$ cat config.mk
export PLATFORM = ihp-sg13g2
export DESIGN_NAME = fetch_ctrl
export DESIGN_NICKNAME = d
export VERILOG_FILES = /design/src/rtl/fetch_pkg.sv /design/src/rtl/fetch_queue.sv /design/src/rtl/fetch_ctrl.sv
export SDC_FILE = /design/constraint.sdc
export NUM_CORES = 1
export LEC_CHECK = 0
export ABC_AREA = 1
export BUFFER_PORTS_ARGS = -buffer_cell sg13g2_buf_2
export CAP_MARGIN = 20
export CORE_MARGIN = 25
export CORE_UTILIZATION = 40
export CTS_BUF_LIST = sg13g2_buf_8
export CTS_CLUSTER_DIAMETER = 120
export DETAILED_ROUTE_END_ITERATION = 10
export SETUP_SLACK_MARGIN = 0.02
export SYNTH_ARGS = -nofsm -noshare
export SYNTH_HDL_FRONTEND = slang
export SYNTH_SLANG_ARGS = --single-unit
$ cat constraint.sdc
create_clock -name i_clk -period 3 [get_ports i_clk]
set_clock_uncertainty 0.1 [all_clocks]
set_input_delay 0.15 -clock i_clk [delete_from_list [all_inputs] [get_ports i_clk]]
set_output_delay 0.15 -clock i_clk [all_outputs]
set_load 0.02 [all_outputs]
$ cat src/rtl/fetch_pkg.sv
// Shared types and constants for the instruction-fetch block.
package fetch_pkg;

  typedef enum logic [1:0] {
    S_BOOT,
    S_RUN,
    S_FAULT
  } fetch_state_e;

  typedef enum logic [1:0] {
    F_NONE,
    F_MISALIGN,
    F_RANGE
  } fetch_fault_e;

  typedef struct packed {
    logic [31:0] pc;
    logic [31:0] inst;
  } fetch_entry_t;

  localparam int unsigned INST_BYTES = 4;

endpackage

$ cat src/rtl/fetch_queue.sv
// Prefetch queue: circular buffer of {pc,inst} entries between fetch and decode.
// Flush beats push; pointers wrap naturally because QDEPTH is a power of two.
module fetch_queue
  import fetch_pkg::*;
#(
  parameter int unsigned QDEPTH = 2,
  localparam int unsigned PW = (QDEPTH > 1) ? $clog2(QDEPTH) : 1,
  localparam int unsigned CW = PW + 1
) (
  input  logic          clk,
  input  logic          rst_n,
  input  logic          push,
  input  logic          pop,
  input  logic          flush,
  input  fetch_entry_t  entry,
  output logic [CW-1:0] count,
  output fetch_entry_t  head
);

  fetch_entry_t  mem [QDEPTH];
  logic [PW-1:0] rd_ptr;
  logic [PW-1:0] wr_ptr;

  // Pointer and occupancy bookkeeping; a flush empties the queue outright.
  always_ff @(posedge clk or negedge rst_n) begin
    if (!rst_n) begin
      rd_ptr <= '0;
      wr_ptr <= '0;
      count  <= '0;
    end else if (flush) begin
      rd_ptr <= '0;
      wr_ptr <= '0;
      count  <= '0;
    end else begin
      if (push) wr_ptr <= wr_ptr + 1'b1;
      if (pop)  rd_ptr <= rd_ptr + 1'b1;
      if (push && !pop)      count <= count + 1'b1;
      else if (pop && !push) count <= count - 1'b1;
    end
  end

  // Entry storage; contents are only meaningful while counted, so no reset.
  always_ff @(posedge clk) begin
    if (push && !flush) mem[wr_ptr] <= entry;
  end

  assign head = mem[rd_ptr];

endmodule

$ cat src/rtl/fetch_ctrl.sv
// Instruction-fetch sequencer: owns the fetch PC, feeds decode through a
// prefetch queue, applies EX redirects and stops on fetch faults.
// Optional build macro FETCH_PERF_CNT_EN adds saturating stall/flush counters;
// without it both counter ports read zero and no counter flops exist.
module fetch_ctrl
  import fetch_pkg::*;
#(
  parameter logic [31:0] RESET_PC   = 32'h0000_0000,
  parameter int unsigned QDEPTH     = 2,
  parameter int unsigned IMEM_WORDS = 2048
) (
  input  logic        i_clk,
  input  logic        i_reset,
  output logic [31:0] o_imem_addr,
  input  logic [31:0] i_imem_rdata,
  input  logic        i_redirect,
  input  logic [31:0] i_redirect_pc,
  output logic        o_valid,
  input  logic        i_ready,
  output logic [31:0] o_pc,
  output logic [31:0] o_inst,
  output logic        o_fault,
  output logic [1:0]  o_fault_cause,
  output logic [31:0] o_stall_cnt,
  output logic [31:0] o_flush_cnt
);

  localparam int unsigned PW = (QDEPTH > 1) ? $clog2(QDEPTH) : 1;
  localparam int unsigned CW = PW + 1;

  fetch_state_e  state, state_nxt;
  fetch_fault_e  cause, cause_nxt;
  logic [31:0]   fetch_pc, fetch_pc_nxt;
  logic [CW-1:0] count;
  fetch_entry_t  head;
  fetch_entry_t  push_entry;
  logic          push, flush, pop, room, misalign, range_bad;

  assign pop       = o_valid && i_ready;
  assign room      = (count < CW'(QDEPTH)) || pop;
  assign misalign  = i_redirect && (i_redirect_pc[1:0] != 2'b00);
  assign range_bad = ({2'b00, fetch_pc[31:2]} >= IMEM_WORDS);

  assign push_entry.pc   = fetch_pc;
  assign push_entry.inst = i_imem_rdata;

  fetch_queue #(
    .QDEPTH (QDEPTH)
  ) u_queue (
    .clk   (i_clk),
    .rst_n (i_reset),
    .push  (push),
    .pop   (pop),
    .flush (flush),
    .entry (push_entry),
    .count (count),
    .head  (head)
  );

  // Control state: FSM, fetch PC and the recorded fault cause.
  always_ff @(posedge i_clk or negedge i_reset) begin
    if (!i_reset) begin
      state    <= S_BOOT;
      fetch_pc <= RESET_PC;
      cause    <= F_NONE;
    end else begin
      state    <= state_nxt;
      fetch_pc <= fetch_pc_nxt;
      cause    <= cause_nxt;
    end
  end

  // Next-state, PC update, push/flush decisions. A redirect always wins over
  // a push; the first fault seen moves to S_FAULT and nothing leaves it.
  always_comb begin
    state_nxt    = state;
    cause_nxt    = cause;
    fetch_pc_nxt = fetch_pc;
    push         = 1'b0;
    flush        = 1'b0;
    case (state)
      S_BOOT: begin
        if (misalign) begin
          state_nxt = S_FAULT;
          cause_nxt = F_MISALIGN;
        end else begin
          // Queue is empty here, so a boot-time redirect only needs the PC.
          if (i_redirect) fetch_pc_nxt = i_redirect_pc;
          state_nxt = S_RUN;
        end
      end
      S_RUN: begin
        if (misalign) begin
          state_nxt = S_FAULT;
          cause_nxt = F_MISALIGN;
        end else if (i_redirect) begin
          flush        = 1'b1;
          fetch_pc_nxt = i_redirect_pc;
        end else if (room) begin
          if (range_bad) begin
            state_nxt = S_FAULT;
            cause_nxt = F_RANGE;
          end else begin
            push         = 1'b1;
            fetch_pc_nxt = fetch_pc + 32'(INST_BYTES);
          end
        end
      end
      default: ;
    endcase
  end

  assign o_imem_addr   = fetch_pc;
  assign o_valid       = (count != '0);
  assign o_pc          = o_valid ? head.pc   : 32'h0;
  assign o_inst        = o_valid ? head.inst : 32'h0;
  assign o_fault       = (state == S_FAULT);
  assign o_fault_cause = cause;

`ifdef FETCH_PERF_CNT_EN
  logic [31:0] stall_cnt, flush_cnt;
  logic        redir_acc;

  assign redir_acc = i_redirect && !misalign && (state != S_FAULT);

  // Saturating perf counters: decode back-pressure cycles and accepted redirects.
  always_ff @(posedge i_clk or negedge i_reset) begin
    if (!i_reset) begin
      stall_cnt <= 32'h0;
      flush_cnt <= 32'h0;
    end else begin
      if (o_valid && !i_ready && (stall_cnt != 32'hFFFF_FFFF)) stall_cnt <= stall_cnt + 32'd1;
      if (redir_acc && (flush_cnt != 32'hFFFF_FFFF))           flush_cnt <= flush_cnt + 32'd1;
    end
  end

  assign o_stall_cnt = stall_cnt;
  assign o_flush_cnt = flush_cnt;
`else
  assign o_stall_cnt = 32'h0;
  assign o_flush_cnt = 32'h0;
`endif

endmodule

# Word-level counts from Yosys, hierarchy flattened
# Memories as Yosys holds them, arrays and structs flattened.
# Cells that the tools add are included.
# totals
n_memories	1
inputBits	68
reg_bits	40
ramBits	128
out_inout_bits	164
wordCells	79
# op_classes
mux	35
n_eq_ne	11
n_lt_le_gt_ge	2
add_sub_neg	5
n_reduce_logical	19
# mem_list
memory	words	width	rd	rd_clocked_by_memory_dff	wr	line	text
u_queue.mem	2	64	1	0	1	fetch_queue.sv:20	fetch_entry_t mem [QDEPTH];
# op_table
op	count
two-way mux 32 bit	8
case mux 32 bit (2 select lines)	1
adder 32 x 3 -> 32 bit (second input constant)	1
>= comparator 30 x 12 -> 1 bit (second input constant)	1
two-way mux 2 bit	10
inequality test 3 bit (second input constant)	5
two-way mux 1 bit	14
nonzero test 2 bit	5
inequality test 2 bit (second input constant)	4
case mux 2 bit (2 select lines)	2
AND reduction 6 bit	1
logical AND 1 bit	5
AND reduction 5 bit	1
AND reduction 4 bit	1
logical NOT 1 bit	3
nonzero test 3 bit	1
adder 1 bit (second input constant)	2
adder 2 x 1 -> 2 bit (second input constant)	1
equality test 2 x 1 -> 1 bit (second input constant)	1
equality test 2 bit (second input constant)	1
logical NOT 2 bit	1
< comparator 2 bit (second input constant)	1
subtractor 2 x 1 -> 2 bit (second input constant)	1
logical OR 1 bit	1

# Logic depth before layout (Yosys ltp)
# Gate-level depths: netlist (run 1).
# depth
word_depth	12
depth_mapped	15
mapped_depth_nobuf	15

# Cells and area by module
# From an unflattened synthesis (run 1), not the netlist that was laid out.
# hier_totals
cells_unflattened	976
hier_area_um2	16352.8
# by_module_without_submodules
module	seq_area_each_um2	cells_each	area_per_inst_um2	n_inst
fetch_queue	6466.5	578	11508.7	1
fetch_ctrl	1763.6	398	4844.1	1

# Least setup slack after synthesis (run 1)
# Ideal clock, no wire load.
# synth_timing
kind	reg2reg
start	register fetch_pc[4] (netlist: o_imem_addr[4])
end	register fetch_pc[31] (netlist: o_imem_addr[31])
stages_incl_launch_ff	16
path_buffers	0
path_slack_ns	0.654
arrival_ns	2.128
cell_sequence	dfrbpq_1 > nand3_1 > nor3_2 > nand4_1 > nor3_2 > nand4_1 > nor3_2 > nand4_1 > nor3_2 > nand4_1 > nor3_2 > nand3_1 > nand2_1 > nand3_1 > nand2_1 > nand2_2
# synth_via
elab_chain_cells	6
# synth_lines
element	line	text
from (decl)	fetch_ctrl.sv:33	logic [31:0] fetch_pc, fetch_pc_nxt;
from (signal assigned)	fetch_ctrl.sv:68	fetch_pc <= fetch_pc_nxt;
adder 32 x 3 -> 32 bit	fetch_ctrl.sv:105	fetch_pc_nxt = fetch_pc + 32'(INST_BYTES);
two-way mux 32 bit	fetch_ctrl.sv:100	if (range_bad) begin
two-way mux 32 bit	fetch_ctrl.sv:99	end else if (room) begin
two-way mux 32 bit	fetch_ctrl.sv:96	end else if (i_redirect) begin
two-way mux 32 bit	fetch_ctrl.sv:93	if (misalign) begin
case mux 32 bit (2 select lines)	fetch_ctrl.sv:81	case (state)
# Several ways; a longest one is shown, not always the timed one. The select of a mux whose other input is x is not followed.
# A chain may end at the register's enable or synchronous reset.

# Worst setup path after layout (run 1)
# Same ends and word-level chain as after synthesis.

==> results of run 1 <==
-- metal layers --
| metal | wire, um | share of wire |
|---|---|---|
| Metal2 | 17700 | 0.54 |
| Metal4 | 438 | 0.013 |
| Metal3 | 14800 | 0.45 |
| Metal5 | 0 | 0 |
-- report_power, final --
part / switching, mW / total [mW] / internal, mW
Combinational: 0.999 / 1.53 / 0.526
Clock: 0.654 / 1.86 / 1.20
Sequential: 0.0287 / 2.97 / 2.94
-- critical path, delay by kind of cell, from the launching register on --
| kind | cells | cell delay [ns] |
|---|---|---|
| and+or+nand+nor | 15 | 2.28 |
| DFF | 1 | 0.22 |
-- metrics by stage --
stage / std cells / hold WS, ns / instance area, um2
floorplan: 1127 / 0.147 / 16100
global placement: 1264 / 0.164 / 17300
CTS: 1372 / 0.00402 / 19400
finish: 1373 / 0.0365 / 19400
detailed placement: 1264 / 0.168 / 17300
global route: 1373 / 0.00609 / 19400
-- synth_stat cells (all sizes together), types with 12 or more instances --
master    n
buf     122
a22oi    12
a221oi   20
mux2     15
inv     129
o21ai   126
dfrbpq  168
nand2    76
nor2     90
a21oi    97
nor2b    22
-- sequential cells by signal, indices dropped and copies added, names as in the netlist --
| signal | flops |
|---|---|
| o_fault_cause | 2 |
| o_imem_addr | 32 |
| state | 2 |
| u_queue.count | 2 |
| u_queue.mem | 128 |
| u_queue.rd_ptr | 1 |
| u_queue.wr_ptr | 1 |
-- layout by cell type, fill, tap and decap left out, types with 5 or more instances in the layout --
cell type / n
a22oi_1: 12
buf_1: 90
a21o_1: 11
a221oi_1: 20
nor2b_1: 22
nor3_2: 5
o21ai_1: 126
xnor2_1: 9
nor2_1: 90
nand3_1: 10
nand4_1: 6
mux2_1: 14
a21oi_1: 97
buf_8: 49
dfrbpq_1: 168
tielo: 64
nand2_1: 74
tiehi: 128
inv_1: 137
dlygate4sd3_1: 52
nor3_1: 6
buf_2: 169
-- cell type report --
class / count / area [um2]
clock inverter: 8 / 43.5
timing repair buffer: 311 / 3040
inverter: 129 / 702
tie: 192 / 1390
multi-input combinational: 516 / 4810
clock buffer: 49 / 1160
fill: 2035 / 16700
sequential: 168 / 8230
-- final timing paths --
check | startpoint | to | slack (ns) | cells past startpoint
setup / recovery | o_imem_addr[4]$_DFFE_PN0P_ | o_imem_addr[31]$_DFFE_PN0P_ | 0.30 | 15
hold / removal | i_redirect_pc[22] | o_imem_addr[22]$_DFFE_PN0P_ | 0.04 | 4
setup reg to reg | o_imem_addr[4]$_DFFE_PN0P_ | o_imem_addr[31]$_DFFE_PN0P_ | 0.30 | 15
hold reg to reg | u_queue.mem[0][59]$_DFFE_PP_ | u_queue.mem[0][59]$_DFFE_PP_ | 0.17 | 1
max in group asynchronous | i_reset | o_imem_addr[0]$_DFFE_PN0P_ | 1.74 | 5
min in group asynchronous | i_reset | o_imem_addr[26]$_DFFE_PN0P_ | 0.33 | 2
-- cells by family (layout without fill, tap and decap cells) --
kind of cell    after synthesis  after routing  synth area share
compound gates              266            266             0.176
buf+inv                     251            497             0.113
simple gates                225            225             0.123
flops                       168            168             0.559
mux                          15             15            0.0186
xor+xnor                     10             10           0.00987
other cells                   2            192          0.000987
==> impl_metrics.json, run 1 <==
{
  "metal3_usage": 0.123,
  "finalCriticalPeriod_ns": 2.70,
  "drv_fanout": 1,
  "end_kind": "flip-flop",
  "core_region_area_um2": 36100,
  "cts.hold.buffers_added": 51,
  "clk_transition_reported_paths_ns": 0.03,
  "hold_viol_final": 0,
  "clock_latency_ns": 0.30,
  "drive_gt1_frac": 0.165,
  "post-cts-setup-buffers": 0,
  "drcViolationCount": 0,
  "syn_area_um2": 14700,
  "place_ws_ns": 0.351,
  "ctsLongestPathBuffers": 3,
  "h-tree-depth": 5,
  "routabilityCongestion": 0.567,
  "antenna_cells": 0,
  "ys_seq_area_frac": 0.559,
  "busiest_layer": "Metal2",
  "synth_top_area_frac": 0.559,
  "irDropWorstVdd_mv": 11.1,
  "setup_tns_ns": 0,
  "yosys_warnings": 1,
  "area_growth_pct": 31.7,
  "synth_cell_types": 29,
  "dieArea_um2": 58500,
  "hp-class": "in2reg",
  "synth-seq-cells": 168,
  "fin_crit_sh": 0.901,
  "port_buffers": 167,
  "syn_inst": 937,
  "num_vias": 6881,
  "drtPass1Iterations": 4,
  "critical_path_class": "reg2reg",
  "rsz0062_at_grt": "no",
  "cp_slowest_cell": "nand4_1",
  "setup_ws_ns": 0.296,
  "crit_fanout": 5,
  "drv_cap": 0,
  "grt_pass1_vias": 7290,
  "cp.arrival_ns": 2.79,
  "grt_max_degree": 17,
  "cts_buffers": 49,
  "grt-ovfl-total": 0,
  "pwr_density_cell_nw_per_um2": 328,
  "grtUsageTotal": 0.0744,
  "drtIter0Drc": 300,
  "rows": 50,
  "numClockSinks": 168,
  "antenna_left": 0,
  "cp_cell_sequence": "nand3_1, nor3_2, nand4_1, nor3_2, nand4_1, nor3_2, nand4_1, nor3_2, nand4_1, nor3_2, nand3_1, nand2_1, nand3_1, nand2_1, nand2_2",
  "ys.flop_type": "dfrbpq_1",
  "synth_top_cells_by_area": "dfrbpq_1, o21ai_1, a21oi_1, buf_1, inv_1",
  "nets": 1435,
  "ctsResizeCount": 0,
  "fp.dieH_um": 242,
  "max_stage_delay_ns": 0.31,
  "io_pins": 232,
  "crit_top_cell": "nor3_2",
  "synth.largest_area_cell": "dfrbpq_1",
  "start_util": 0.407,
  "p_total_mw": 6.35,
  "setup.worst_path.start_class": "flip-flop",
  "worstMarginPinSlew_ns": 0.517,
  "use_metal4": 0,
  "violations": "fanout limit",
  "detail_route.wl_per_cell_um": 24.0,
  "wl_mm": 33.0,
  "ctsRootBufferMaster": "buf_8",
  "antenna_found_initial": 0,
  "worstPathRequired_ns": 3.09,
  "use_metal2": 0.181,
  "die_width_um": 242,
  "vias_per_cell": 5.01,
  "setup_viol": 0,
  "final_util": 0.536,
  "max_freq_mhz": 370,
  "relSlewSlack": 0.794,
  "syn_area_per_cell_um2": 15.7,
  "tritoncts": "done",
  "grt_pass1_wl_mm": 49.9,
  "drv_slew": 0,
  "taps": 0,
  "p_leak_nw": 1160,
  "outcome": "finished, violations left",
  "dp_hpwl_mm": 26.4
}
No activity file was read; power rests on OpenSTA's default activity.
==> inputs of run 2 (changes only) <==
- PLACE_DENSITY: unset -> 0.66
- clock period: 3 -> 2.35 ns (I/O delays scaled with it)
==> impl_metrics.json, run 2 (synthesis results as in run 1) <==
{
  "routabilityCongestion": 0.563,
  "die_width_um": 242,
  "final_cells": 1402,
  "critical_path_class": "reg2reg",
  "worstMarginPinSlew_ns": 0.353,
  "antenna_left": 0,
  "fillers": 2057,
  "num_vias": 6992,
  "dp_hpwl_mm": 26.3,
  "setup_tns_ns": 0,
  "ctsRootBufferMaster": "buf_8",
  "antenna_cells": 0,
  "ctsLongestPathBuffers": 3,
  "outcome": "finished, violations left",
  "pwr_density_cell_nw_per_um2": 413,
  "dieArea_um2": 58500,
  "violations": "fanout limit",
  "p_leak_nw": 1140,
  "worstPathRequired_ns": 2.43,
  "taps": 0,
  "clock_latency_ns": 0.30,
  "vias_per_cell": 4.99,
  "place_area_um2": 17400,
  "drv_cap": 0,
  "crit_fanout": 5,
  "final_area_um2": 19700,
  "wl_mm": 33.5,
  "drv_slew": 0,
  "grt-ovfl-total": 0,
  "drtIter0Drc": 319,
  "final_util": 0.547,
  "area_growth_pct": 34.2,
  "drv_fanout": 1,
  "rows": 50,
  "largest_register": "u_queue.mem",
  "final_common_cell": "buf_2",
  "end_kind": "flip-flop",
  "p_total_mw": 8.15,
  "grt_max_degree": 17,
  "drcViolationCount": 0,
  "port_buffers": 167,
  "hold_viol_final": 0,
  "dp.cells": 1272,
  "io_pins": 232,
  "fp.dieH_um": 242,
  "hp-class": "in2reg",
  "layout_common_cells": "buf_2, dfrbpq_1, inv_1",
  "largest_reg_flops": 128,
  "nets": 1464,
  "irDropWorstVdd_mv": 5.74,
  "numClockSinks": 168,
  "antenna_found_initial": 0,
  "drive_gt1_frac": 0.171,
  "finalCriticalPeriod_ns": 2.29,
  "rsz0062_at_grt": "yes",
  "h-tree-depth": 5,
  "relSlewSlack": 0.859,
  "max_freq_mhz": 436,
  "multi_input_area_um2": 4820,
  "clk_transition_reported_paths_ns": 0.03,
  "cts_buffers": 49,
  "grtUsageTotal": 0.0752,
  "cp.arrival_ns": 2.37,
  "setup.worst_path.start_class": "flip-flop",
  "detail_route.wl_per_cell_um": 23.9,
  "drtPass1Iterations": 4,
  "seqCellArea_um2": 8230,
  "start_util": 0.407,
  "setup_viol": 0,
  "tritoncts": "done",
  "fin_crit_sh": 0.975,
  "grt_pass1_vias": 7547,
  "core_region_area_um2": 36100,
  "grt_pass1_wl_mm": 50.7
}
[run 2: metrics by stage]
step,hold WS (ns),setup slack (ns)
after floorplan,0.115,0.00396
after global placement,0.165,0.0933
after detailed placement,0.165,0.00937
after CTS,0.00247,0.0372
after global routing,0.0154,-0.138
final,0.0303,0.0577
[run 2: routing by layer]
layer / global-route usage / part of all wire / up-vias / wire [um]
Metal5: 0 / 0 / - / 0
Metal4: 0.000149 / 0.017 / 0 / 558
Metal3: 0.119 / 0.44 / 82 / 14600
Metal2: 0.190 / 0.55 / 3041 / 18400
Metal1: - / - / 3869 / -
[run 2: area by class of cell]
| class | count | area share |
|---|---|---|
| timing repair buffer | 340 | 0.172 |
| sequential | 168 | 0.417 |
| inverter | 129 | 0.0357 |
| clock buffer | 49 | 0.0586 |
| clock inverter | 8 | 0.00221 |
| tie | 192 | 0.0706 |
| multi-input combinational | 516 | 0.244 |
[run 2: power by group]
| part | switching (mW) | internal (mW) | total, mW |
|---|---|---|---|
| Sequential | 0.0447 | 3.75 | 3.80 |
| Combinational | 1.28 | 0.693 | 1.98 |
| Clock | 0.838 | 1.53 | 2.37 |
| Total | 2.17 | 5.98 | 8.15 |
[run 2: critical path, stage by stage (launching register included)]
cell	delay [ns]
dfrbpq_1	0.18
nand3_1	0.12
nor3_2	0.10
nand4_1	0.18
nor3_2	0.17
nand4_1	0.14
nor3_2	0.16
nand4_1	0.17
nor3_2	0.15
nand4_1	0.19
nor3_2	0.21
buf_1	0.12
or2_2	0.08
a21oi_2	0.05
o21ai_1	0.08
[run 2: timing repair]
action                                  CTS  global route
gates cloned                              0             0
gates resized for setup                   0             5
endpoints found under the setup margin    3             5
endpoints found under the hold margin    98             0
hold buffers                             63             0
setup buffers                             1             9
[run 2: path summary, 6_finish.rpt]
kind                                              start  slack (ns)  depth (start not counted)                           end
setup / recovery             o_imem_addr[4]$_DFFE_PN0P_        0.06                         14   o_imem_addr[29]$_DFFE_PN0P_
hold / removal                        i_redirect_pc[20]        0.03                          4   o_imem_addr[20]$_DFFE_PN0P_
setup reg to reg             o_imem_addr[4]$_DFFE_PN0P_        0.06                         14   o_imem_addr[29]$_DFFE_PN0P_
hold reg to reg            u_queue.mem[1][57]$_DFFE_PP_        0.17                          2  u_queue.mem[1][57]$_DFFE_PP_
max in group asynchronous                       i_reset        1.28                          4  o_fault_cause[0]$_DFFE_PN0P_
min in group asynchronous                       i_reset        0.31                          2    o_imem_addr[9]$_DFFE_PN0P_
==> inputs of run 3 (changes only) <==
- CORE_UTILIZATION: 40 -> 59
- PLACE_DENSITY: 0.66 -> 0.89
- SLEW_MARGIN: unset -> 25
- clock period: 2.35 -> 2.8 ns (I/O delays scaled with it)
==> impl_metrics.json, run 3 (synthesis results as in run 1) <==
{
  "violations": "fanout limit",
  "setup.worst_path.start_class": "flip-flop",
  "port_buffers": 167,
  "crit_fanout": 5,
  "relSlewSlack": 0.853,
  "taps": 0,
  "ctsRootBufferMaster": "buf_8",
  "numClockSinks": 168,
  "antenna_found_initial": 0,
  "grt-ovfl-total": 0,
  "antenna_cells": 0,
  "fin_crit_sh": 0.964,
  "irDropWorstVdd_mv": 3.18,
  "dr_wl_metal4_mm": 1.78,
  "hp-class": "in2reg",
  "drive_gt1_frac": 0.167,
  "dp_hpwl_mm": 26.4,
  "dieArea_um2": 43200,
  "setup_viol": 0,
  "reg2reg_depth": 15,
  "grt_pass1_wl_mm": 54.2,
  "worstPathRequired_ns": 2.89,
  "cts_buffers": 49,
  "start_util": 0.603,
  "tritoncts": "done",
  "drv_slew": 0,
  "ctsLongestPathBuffers": 3,
  "worstMarginPinSlew_ns": 0.368,
  "cp.arrival_ns": 2.79,
  "wl_mm": 36.3,
  "outcome": "finished, violations left",
  "grtUsageTotal": 0.110,
  "grt_max_degree": 17,
  "wl_metal3_mm": 14.4,
  "drcViolationCount": 0,
  "r2r-start": "o_imem_addr[2]$_DFFE_PN0P_",
  "area_growth_pct": 32.1,
  "seqCellArea_um2": 8230,
  "r2r_slack_ns": 0.10,
  "die_width_um": 208,
  "whs_path_depth": 4,
  "detail_route.wl_per_cell_um": 26.3,
  "min_to": "o_imem_addr[24]$_DFFE_PN0P_",
  "hold_viol_final": 0,
  "metal2_length_mm": 20.1,
  "place_area_um2": 17300,
  "drtPass1Iterations": 4,
  "p_leak_nw": 465,
  "clk_transition_reported_paths_ns": 0.03,
  "end_kind": "flip-flop",
  "routabilityCongestion": 0.568,
  "max_freq_mhz": 370,
  "nets": 1442,
  "crit_start": "o_imem_addr[2]$_DFFE_PN0P_",
  "h-tree-depth": 5,
  "largest_reg_flops": 128,
  "vias_per_cell": 5.50,
  "num_vias": 7588,
  "drv_fanout": 1,
  "core_region_area_um2": 24400,
  "multi_input_area_um2": 4810,
  "ctsResizeCount": 0,
  "finalCriticalPeriod_ns": 2.70,
  "clock_latency_ns": 0.31,
  "largest_register": "u_queue.mem",
  "critical_path_class": "reg2reg",
  "antenna_left": 0,
  "drtIter0Drc": 518,
  "layout_common_cells": "buf_2, dfrbpq_1, inv_1",
  "rows": 41,
  "io_pins": 232,
  "fp.dieH_um": 208,
  "drv_cap": 0,
  "p_total_mw": 6.87,
  "final_area_um2": 19400,
  "regToRegEndpoint": "o_imem_addr[27]$_DFFE_PN0P_",
  "pwr_density_cell_nw_per_um2": 353,
  "fillers": 928,
  "grt_pass1_vias": 7506,
  "holdCritStartpoint": "i_redirect_pc[24]",
  "final_common_cell": "buf_2"
}
run 3: cell types whose count changed in the layout (fill, tap and decap cells not counted), sizes merged:
cell	previous run	this run
buf	326	314
dlygate4sd3	63	53
run 3: repair_timing:
item / CTS / global route
endpoints found under the hold margin: 86 / 0
setup buffers: 0 / 9
setup endpoints to repair: 0 / 5
hold buffers: 53 / 0
run 3: where the power goes:
| group | internal [mW] | total [mW] | switching (mW) |
|---|---|---|---|
| clock | 1.29 | 2.00 | 0.714 |
| sequential | 3.15 | 3.19 | 0.0416 |
| combinational | 0.562 | 1.67 | 1.11 |
run 3: worst max path at each step:
stage / to / slack (ns) / depth (start not counted)
3_5_place_dp: o_imem_addr[31]$_DFFE_PN0P_ / 0.10 / 15
6_report: o_imem_addr[27]$_DFFE_PN0P_ / 0.10 / 15
5_1_grt: o_imem_addr[31]$_DFFE_PN0P_ / -0.09 / 16
4_1_cts: o_imem_addr[31]$_DFFE_PN0P_ / 0.09 / 15
3_3_place_gp: o_imem_addr[31]$_DFFE_PN0P_ / 0.28 / 15
2_1_floorplan: o_imem_addr[31]$_DFFE_PN0P_ / 0.45 / 15
run 3: per-stage QoR:
step,hold slack [ns],setup WS [ns],std cells,utilization,setup TNS (ns)
detailed placement,0.167,0.102,1261,0.709,0
floorplan,0.137,0.454,1127,-,0
global route,0.0189,-0.0918,1380,0.797,-0.364
global placement,0.165,0.281,1261,0.709,0
finish,0.0348,0.100,1380,0.797,0
CTS,0.00448,0.0924,1371,0.794,0
run 3: final cells by class:
cell class,count,area share
Sequential cell,168,0.423
Tie cell,192,0.0717
Clock buffer,49,0.0595
Multi-Input combinational cell,516,0.247
Clock inverter,8,0.00224
Inverter,129,0.0361
Timing Repair Buffer,318,0.160
run 3: layer usage:
| layer | part of all wire | global-route usage | up-vias |
|---|---|---|---|
| Metal5 | 0.00028 | 0 | - |
| Metal4 | 0.049 | 0.00258 | 3 |
| Metal3 | 0.40 | 0.157 | 284 |
| Metal2 | 0.55 | 0.297 | 3480 |
| Metal1 | - | - | 3821 |
run 3: worst max-delay path, stage by stage, from the launching register on:
cell and delay, ns:
dfrbpq_1 0.22, nand3_1 0.17, nor3_2 0.15, nand4_1 0.24, nor3_2 0.18, nand4_1 0.15
nor3_2 0.14, nand4_1 0.15, buf_2 0.13, nor3_2 0.14, nand4_1 0.26, buf_1 0.13
nor2_1 0.11, xnor2_1 0.12, a21oi_1 0.08, a21o_1 0.11
